## src/rtl/alu_secuenciador.sv

```systemverilog
// Two-requester, round-robin sequencer that serialises operations onto a shared
// registered ALU and returns each result tagged with the id of its requester.
//
// state | meaning
// IDLE  | arbitrating; the granted requester sees ready and is accepted on the next edge
// EXEC  | operands held on alu_*, counting down the ALU latency
// RESP  | result held on rsp_*, waiting for rsp_ready
module alu_secuenciador #(
   parameter int DATA_WIDTH  = 8,
   parameter int ALU_LATENCY = 1
) (
   input  logic                      clk,
   input  logic                      rst,
   input  logic                      req0_valid,
   output logic                      req0_ready,
   input  logic [2:0]                req0_opcode,
   input  logic [DATA_WIDTH-1:0]     req0_a,
   input  logic [DATA_WIDTH-1:0]     req0_b,
   input  logic                      req1_valid,
   output logic                      req1_ready,
   input  logic [2:0]                req1_opcode,
   input  logic [DATA_WIDTH-1:0]     req1_a,
   input  logic [DATA_WIDTH-1:0]     req1_b,
   output logic [2:0]                alu_opcode,
   output logic [DATA_WIDTH-1:0]     alu_a,
   output logic [DATA_WIDTH-1:0]     alu_b,
   input  logic [2*DATA_WIDTH-1:0]   alu_data,
   output logic                      rsp_valid,
   input  logic                      rsp_ready,
   output logic                      rsp_id,
   output logic [2*DATA_WIDTH-1:0]   rsp_data,
   output logic                      busy
);

   localparam int CW = (ALU_LATENCY < 2) ? 1 : $clog2(ALU_LATENCY + 1);

   typedef enum logic [1:0] {IDLE, EXEC, RESP} state_t;

   state_t          state;
   logic            last;
   logic [CW-1:0]   cnt;
   logic            any_valid;
   logic            grant;

   // On contention the requester that did not win last time gets the slot.
   always_comb begin
      any_valid = req0_valid | req1_valid;
      grant     = (req0_valid && req1_valid) ? ~last : req1_valid;
   end

   assign req0_ready = (state == IDLE) && any_valid && !grant && !rst;
   assign req1_ready = (state == IDLE) && any_valid &&  grant && !rst;
   assign rsp_valid  = (state == RESP);
   assign busy       = (state != IDLE);

   always_ff @(posedge clk) begin
      if (rst) begin
         state      <= IDLE;
         last       <= 1'b1;
         cnt        <= '0;
         alu_opcode <= '0;
         alu_a      <= '0;
         alu_b      <= '0;
         rsp_id     <= 1'b0;
         rsp_data   <= '0;
      end else begin
         case (state)
            IDLE: begin
               if (any_valid) begin
                  alu_opcode <= grant ? req1_opcode : req0_opcode;
                  alu_a      <= grant ? req1_a      : req0_a;
                  alu_b      <= grant ? req1_b      : req0_b;
                  rsp_id     <= grant;
                  last       <= grant;
                  cnt        <= CW'(ALU_LATENCY);
                  state      <= EXEC;
               end
            end
            EXEC: begin
               if (cnt != '0) begin
                  cnt <= cnt - CW'(1);
               end else begin
                  rsp_data <= alu_data;
                  state    <= RESP;
               end
            end
            RESP: begin
               if (rsp_ready) state <= IDLE;
            end
            default: state <= IDLE;
         endcase
      end
   end

endmodule

```

## config.mk

```make
export PLATFORM = asap7
export DESIGN_NAME = alu_secuenciador
export DESIGN_NICKNAME = d
export VERILOG_FILES = /design/src/rtl/alu_secuenciador.sv
export SDC_FILE = /design/constraint.sdc
export NUM_CORES = 1
export LEC_CHECK = 0
export BUFFER_PORTS_ARGS = -buffer_cell BUFx2_ASAP7_75t_R
export CORE_UTILIZATION = 46
export CORNER = TC
export CTS_CLUSTER_SIZE = 10
export DETAILED_ROUTE_END_ITERATION = 16
export GPL_TIMING_DRIVEN = 0
export PLACE_DENSITY = 0.81
export SYNTH_ARGS = -nofsm -noshare
export SYNTH_HDL_FRONTEND = slang
export SYNTH_SLANG_ARGS = --single-unit
```

## constraint.sdc

```tcl
# times in ps, capacitances in fF
create_clock -name clk -period 290 [get_ports clk]
set_input_delay 87 -clock clk [delete_from_list [all_inputs] [get_ports clk]]
set_output_delay 87 -clock clk [all_outputs]
set_load 3 [all_outputs]
```

## Word level (Yosys, flattened, before mapping)

Index checks and enable logic that the tools add are counted.
W data, S select, Z words.

| storage, ports and cells | value |
|---|---|
| flip-flop bits (word level) | 40 |
| latch bits | 0 |
| RAM bits | 0 |
| bits in read-only memories | 0 |
| bits of input ports | 59 |
| output and inout port bits | 40 |
| word-level logic and storage cells | 43 |
| memories kept | 0 |

| cells by class | value |
|---|---|
| $add $sub $neg | 1 |
| $mul | 0 |
| divide/modulo/power cells | 0 |
| order comparisons | 0 |
| equal/unequal tests | 5 |
| shifts and indexed selects | 0 |
| muxes and demuxes | 11 |
| bitwise gates (word level) | 3 |
| reduce and logical (&&, ||, !) cells | 15 |

Operator list:

| cell | count |
|---|---|
| $mux W8 | 2 |
| $logic_and A1 B1 Y1 | 6 |
| $mux W2 | 3 |
| $pmux W2 S3 | 1 |
| $reduce_and A2 Y1 | 3 |
| $ne A2 B2 Y1 const B | 2 |
| $reduce_bool A2 Y1 | 2 |
| $mux W1 | 3 |
| $mux W3 | 1 |
| $reduce_and A3 Y1 | 1 |
| $eq A2 B1 Y1 const B | 1 |
| $eq A2 B2 Y1 const B | 1 |
| $logic_not A1 Y1 | 2 |
| $logic_not A2 Y1 | 1 |
| $ne A2 B1 Y1 const B | 1 |
| $not A1 Y1 | 2 |
| $pmux W1 S2 | 1 |
| $or A1 B1 Y1 | 1 |
| $sub A1 B1 Y1 const B | 1 |

## Logic depth before layout (Yosys ltp)

Gate-level depths: netlist (run 1).

| depth | value |
|---|---|
| depth after elaboration | 5 |
| mapped depth | 6 |

## Worst setup path before layout (run 1)

OpenSTA, ideal clock, no wires.

| path | value |
|---|---|
| kind | reg-to-output |
| start | register state[0] |
| end | output port req1_ready |
| arrival | 180.3 ps |
| required time | 203.0 ps |
| slack | 22.7 ps |
| cell stages (with the launch flop) | 5 |
| path buffers | 1 |
| cell sequence | DFFHQNx1 -> AND2x4 -> OA211x2 -> AND2x4 -> BUFx12f |

| on the way | value |
|---|---|
| cells in the longest elaborated chain, start to end | 4 |

Ends and longest elaborated chain:

| element | RTL line | text |
|---|---|---|
| from (decl) | 39 | `state_t state;` |
| from (signal assigned) | 58 | `state <= IDLE;` |
| from (signal assigned) | 76 | `state <= EXEC;` |
| from (signal assigned) | 84 | `state <= RESP;` |
| $logic_not A2 Y1 | 52 | `assign req1_ready = (state == IDLE) && any_valid && grant && !rst;` |
| $logic_and A1 B1 Y1 (3 in a row) | 52 |  |
| to (decl) | 20 | `output logic req1_ready,` |

No other way between the ends.

## Final worst setup path (run 1)

Ends and elaborated chain as after synthesis.

==> results of run 1 <==
[worst register-to-register path: stages, from the launching register on]
cell      delay (ps)
DFFHQNx1          63
BUFx3             28
OA211x2           39
BUFx4f            25
NOR2x1            32
BUFx3             37
AO222x2           28
[final cells by class]
cell class | count | area, um^2
timing repair buffer | 106 | 8.063
clock inverter | 1 | 0.07290
fill | 272 | 16.45
multi-input combinational | 77 | 9.098
tap | 52 | 1.516
sequential | 40 | 11.66
inverter | 42 | 1.895
clock buffer | 7 | 0.6415
buffer | 8 | 0.6415
[cells in the final DEF (no fill, tap or decap)]
| cell | count |
|---|---|
| AOI21x1 | 1 |
| OA21x2 | 4 |
| AO21x1 | 2 |
| INVx1 | 40 |
| BUFx10 | 1 |
| BUFx2 | 107 |
| AOI211x1 | 1 |
| AND3x1 | 1 |
| OA211x2 | 18 |
| BUFx3 | 9 |
| AND2x4 | 3 |
| AND2x2 | 5 |
| AO221x1 | 3 |
| NAND2x1 | 16 |
| OR3x1 | 3 |
| INVx3 | 3 |
| BUFx4f | 1 |
| AO222x2 | 15 |
| DFFHQNx1 | 40 |
| BUFx6f | 3 |
| NOR2x1 | 5 |
[timing repair]
item	CTS	global route
resized for setup	7	3
pin swaps	4	2
setup endpoints to repair	2	3
setup buffers	8	0
[registers in the layout (all words and copies together), names as in the netlist]
name,flops
alu_opcode,3
cnt,1
alu_b,8
alu_a,8
last,1
state,2
rsp_id,1
rsp_data,16
[worst max-delay path by stage]
stage                                from         end  cells after the start
global route        state[0]$_SDFFE_PP0P_  req1_ready                      4
global placement               req0_valid  req0_ready                      6
CTS                 state[1]$_SDFFE_PP0P_  req1_ready                      4
floorplan           state[0]$_SDFFE_PP0P_  req1_ready                      4
finish              state[0]$_SDFFE_PP0P_  req1_ready                      4
detailed placement             req0_valid  req0_ready                      6
[stage by stage]
step,std cells,power [W]
after global placement,319,0.0003326
after detailed placement,319,0.0003337
after global routing,333,0.0004325
final,333,0.0004209
after floorplan,169,0.0002921
after CTS,333,0.0004213
[layer usage]
metal  global-route usage (%)  vias up  share of wire, %
M1                          -      794                 -
M2                      18.23     1007                39
M3                      15.27      162                43
M4                      3.736       57                11
M5                      4.805        0               7.9
M6                          0        0                 0
M7                          0        -                 0
[kinds of logic after synthesis]
family,Yosys count,share of synthesized area [%]
AO/OA/AOI/OAI,44,25.52
AND/OR/NAND/NOR,33,12.95
flip-flops,40,49.32
buffers and inverters,52,12.21
[power breakdown]
group | internal, W | leakage, nW | total, W | switching, W
logic | 0.0000655 | 20.6 | 0.000129 | 0.0000636
clock network | 0.0000368 | 0.793 | 0.0000900 | 0.0000533
registers | 0.000192 | 8.99 | 0.000202 | 0.00000977
==> metrics.txt, run 1 <==
outcome finished with violations; Vias/cell 6.066; Worst-path clk slew 38 ps; most common cell in the netlist INVx1; fin crit period 311.4 ps; DRC errors left 0; I/O pin cnt 99; fraction of layout instances using a drive strength above 1 60.14%; Die H 9.170 um; Hold WS 41.37 ps; Final period util 107.4%; failing checks negative setup slack; Syn. warnings 1; Max-slew headroom 82.23%; Static Leak 30.37 nW; vias in the first global route 1939; synthesis-to-finish area growth 42.05%; CP arrival 224 ps; setup ws final -21.41 ps; Crit path required time 203 ps; Synth area leaders DFFHQNx1 49%, AO222x2 11%, OA211x2 8.9%, INVx1 7.6%, NAND2x1 5.9%; worst-margin pin slew 56.86 ps; critical path endpoint category primary output; ys async rst share 0%; DR WL M4 60 um; worst vdd ir 2.352 mV; post-route ant nets 0; Hold Crit Start rst; pin count of the biggest net entering global routing 13; Avg Cell Area, Syn 0.1399 um^2; worst-case clock skew 5.570 ps; drt wl/cell 1.715 um; Yosys reg bits 40; CP dominant cell by count AND2x4; M3 wire length 244 um; 1st-iter DRT viols 57; Worst path slowest cell DFFHQNx1; Hold Path Class in -> reg; worst r2r path cells 6; Power Density 12530 mW/mm^2; total clock buffers created by CTS 5; Cell Area, Synth 23.65 um^2; Syn Inst Count 169; DR vias 2020; number of hold buffers added after CTS 0; Setup WS pre-CTS -25.79 ps; CP startpoint kind flip-flop; Layout Nets 339; area leader, netlist DFFHQNx1; Crit path buffers/inverters 1; first-pass GRT wire length 918 um; iteration count of the initial detailed-routing pass 4; initial core utilization 47.26%; area of the die 84.09 um^2; hold endpoint state[1]$_SDFFE_PP0P_; CTS tree built; Final Util 67.13%; CTS root buffer BUFx2; synth cell count leaders 41 x INVx1, 40 x DFFHQNx1, 18 x OA211x2; # diodes 0; CP top delay family flip-flops; register area share after synthesis 49.32%; MaxCap Viol Count 0; RD Place Congestion 0.5109; # rows 26; setup violators final 2; Total GRT Usage 8.528%; Mapped Nets 228; endpoints failing hold 0; Yosys top cell area share 49.32%; Horiz. Die Dim 9.170 um; worst skew pair latency 54 ps; Core Area 50.04 um^2; placed instance area 32.31 um^2; hold path depth 2; Port Buffers 98; WS Path Type reg -> out; M2 Wirelength 220 um; crit path max fanout 2; reg2reg start state[1]$_SDFFE_PP0P_; htree depth 2; final WL 571 um; total grt overflow 0; clk sinks 40; post-DP HPWL 431.5 um; unrepaired setup endpoints after global routing true; Max stage delay on crit path 64 ps; max-slew violation count 0; Clock Path Buffers 2; Crit Reg-Reg Endpoint alu_a[7]$_SDFFE_PP0P_; Max Clk Rate 3.211 GHz; R2R Setup Slk 25 ps; Yosys cell types 20; Main synth FF type DFFHQNx1; design area 33.59 um^2; crit-path cells AND2x4 -> OA211x2 -> AND2x4 -> BUFx6f; Setup TNS -35.61 ps
Power figures use the tool's default switching activity.
==> run 2, diff against run 1 <==
PLACE_DENSITY = 0.85   (was 0.81)
==> run 2 against run 1 <==
  * Clock power shrank 12%
  * Final cell count unchanged
  * Clock skew is 0.26 ps lower
  * Via count shrank 3.3%
  * The flow still finishes with violations (negative setup slack)
  * Cell area fell by 0.30%
  * Maximum frequency increased by 1.1%
  * Sequential power is essentially flat
  * Total power fell by 2.6%
  * Die area is the same
  * Critical path depth unchanged
==> metrics.txt, run 2 (synthesized netlist as in run 1, its figures left out) <==
outcome finished with violations; failing checks negative setup slack; CTS tree built; 1st-iter DRT viols 49; Vias/cell 5.865; Cells after DPL 319; DRC errors left 0; CP arrival 221 ps; final WL 540 um; grt M3 use 13.50%; critical path endpoint category primary output; Hold Path Class in -> reg; unrepaired setup endpoints after global routing true; Final Power 0.0004101 W; post-route ant nets 0; Final period util 106.2%; Max Clk Rate 3.248 GHz; fin crit period 307.9 ps; DR vias 1953; Horiz. Die Dim 9.170 um; max-slew violation count 0; pin count of the biggest net entering global routing 12; CP dominant cell by count AND2x4; Port Buffers 98; largest registers rsp_data x16, alu_a x8, alu_b x8; most common cell after layout, fill and taps aside BUFx2; fraction of layout instances using a drive strength above 1 60.14%; number of hold buffers added after CTS 0; crit path max fanout 2; # rows 26; setup violators final 2; clk sinks 40; Largest register FFs 16; Core Area 50.04 um^2; Power Density 12250 mW/mm^2; Static Leak 30.09 nW; first-pass GRT wire length 865 um; total grt overflow 0; total clock buffers created by CTS 5; worst-case clock skew 5.312 ps; RD Place Congestion 0.5078; Total GRT Usage 8.075%; Worst path slowest cell DFFHQNx1; Crit path required time 203 ps; # diodes 0; area of the die 84.09 um^2; global routing's busiest layer M2; CTS root buffer BUFx2; Max-slew headroom 81.86%; initial core utilization 47.26%; Die H 9.170 um; drt wl/cell 1.622 um; Worst-path clk slew 35 ps; endpoints failing hold 0; Clock Path Buffers 2; setup ws final -17.91 ps; vias in the first global route 1905; crit-path cells AND2x4 -> OA211x2 -> AND2x4 -> BUFx6f; synthesis-to-finish area growth 41.61%; htree depth 2; Layout Cells excl Fill 333; Top reg by flops rsp_data; M4 Use GR 3.831%; post-DP HPWL 425.2 um; worst-margin pin slew 58.06 ps; I/O pin cnt 99; CP startpoint kind flip-flop; MaxCap Viol Count 0; most frequent cells in the layout 106 x BUFx2, 40 x INVx1, 40 x DFFHQNx1; iteration count of the initial detailed-routing pass 4; worst vdd ir 2.689 mV; M2 Use GR 17.57%; WS Path Type reg -> out; worst skew pair latency 53 ps; Layout Nets 340; Max stage delay on crit path 63 ps
run 2: cell count changes in the layout (fill, tap and decap cells not counted):
| cell | before | now |
|---|---|---|
| BUFx3 | 9 | 11 |
| BUFx10 | 1 | 0 |
| INVx2 | 0 | 1 |
| BUFx6f | 3 | 2 |
| BUFx4f | 1 | 3 |
| BUFx2 | 107 | 106 |
| INVx3 | 3 | 1 |
run 2: what timing repair did:
| item | CTS | global route |
|---|---|---|
| setup buffers | 8 | 1 |
| gates resized for setup | 6 | 2 |
| hold endpoints to repair | 0 | 0 |
| pin swaps | 4 | 3 |
| setup endpoints to repair | 2 | 3 |
run 2: area by class of cell:
type	count	area (um^2)
fill	276	16.55
sequential	40	11.66
multi-input combinational	77	9.098
timing repair buffer	107	8.092
inverter	42	1.881
tap	52	1.516
buffer	8	0.6415
clock buffer	7	0.5978
run 2: final timing paths:
| path | cells past startpoint | startpoint | end | slack (ps) |
|---|---|---|---|---|
| min | 2 | rst | state[1]$_SDFFE_PP0P_ | 44 |
| max | 4 | state[0]$_SDFFE_PP0P_ | req1_ready | -18 |
| max reg2reg | 6 | state[1]$_SDFFE_PP0P_ | alu_b[1]$_SDFFE_PP0P_ | 26 |
| min reg2reg | 2 | rsp_id$_SDFFE_PP0P_ | rsp_id$_SDFFE_PP0P_ | 68 |
run 2: routing by layer:
metal | wire [um] | up-vias
M6 | 0 | 0
M5 | 49 | 0
M2 | 207 | 960
M7 | 0 | -
M1 | - | 795
M3 | 224 | 141
M4 | 59 | 57
run 2: where the power goes:
group	switching [W]	internal, W
combinational	0.0000630	0.0000660
sequential	0.00000982	0.000192
clock	0.0000492	0.0000302
run 2: worst max-delay path: cells and delay by family (launching register included):
family / cells / cell delay (ps)
flip-flops: 1 / 63
AND/OR/NAND/NOR: 2 / 49
AO/OA/AOI/OAI: 1 / 38
buffers and inverters: 1 / 18
run 2: metrics by stage:
step | area (um^2) | TNS, ps | worst slack, ps | hold slack (ps) | utilization [%]
after floorplan | 23.65 | 0 | 22.67 | 74.23 | -
after global placement | 32.31 | -48.50 | -24.29 | 64.96 | 64.57
after detailed placement | 32.31 | -47.24 | -24.33 | 67.96 | 64.57
after CTS | 33.37 | -38.99 | -20.66 | 44.33 | 66.70
after global routing | 33.49 | -50.67 | -27.24 | 41.53 | 66.93
final | 33.49 | -31.21 | -17.91 | 43.88 | 66.93
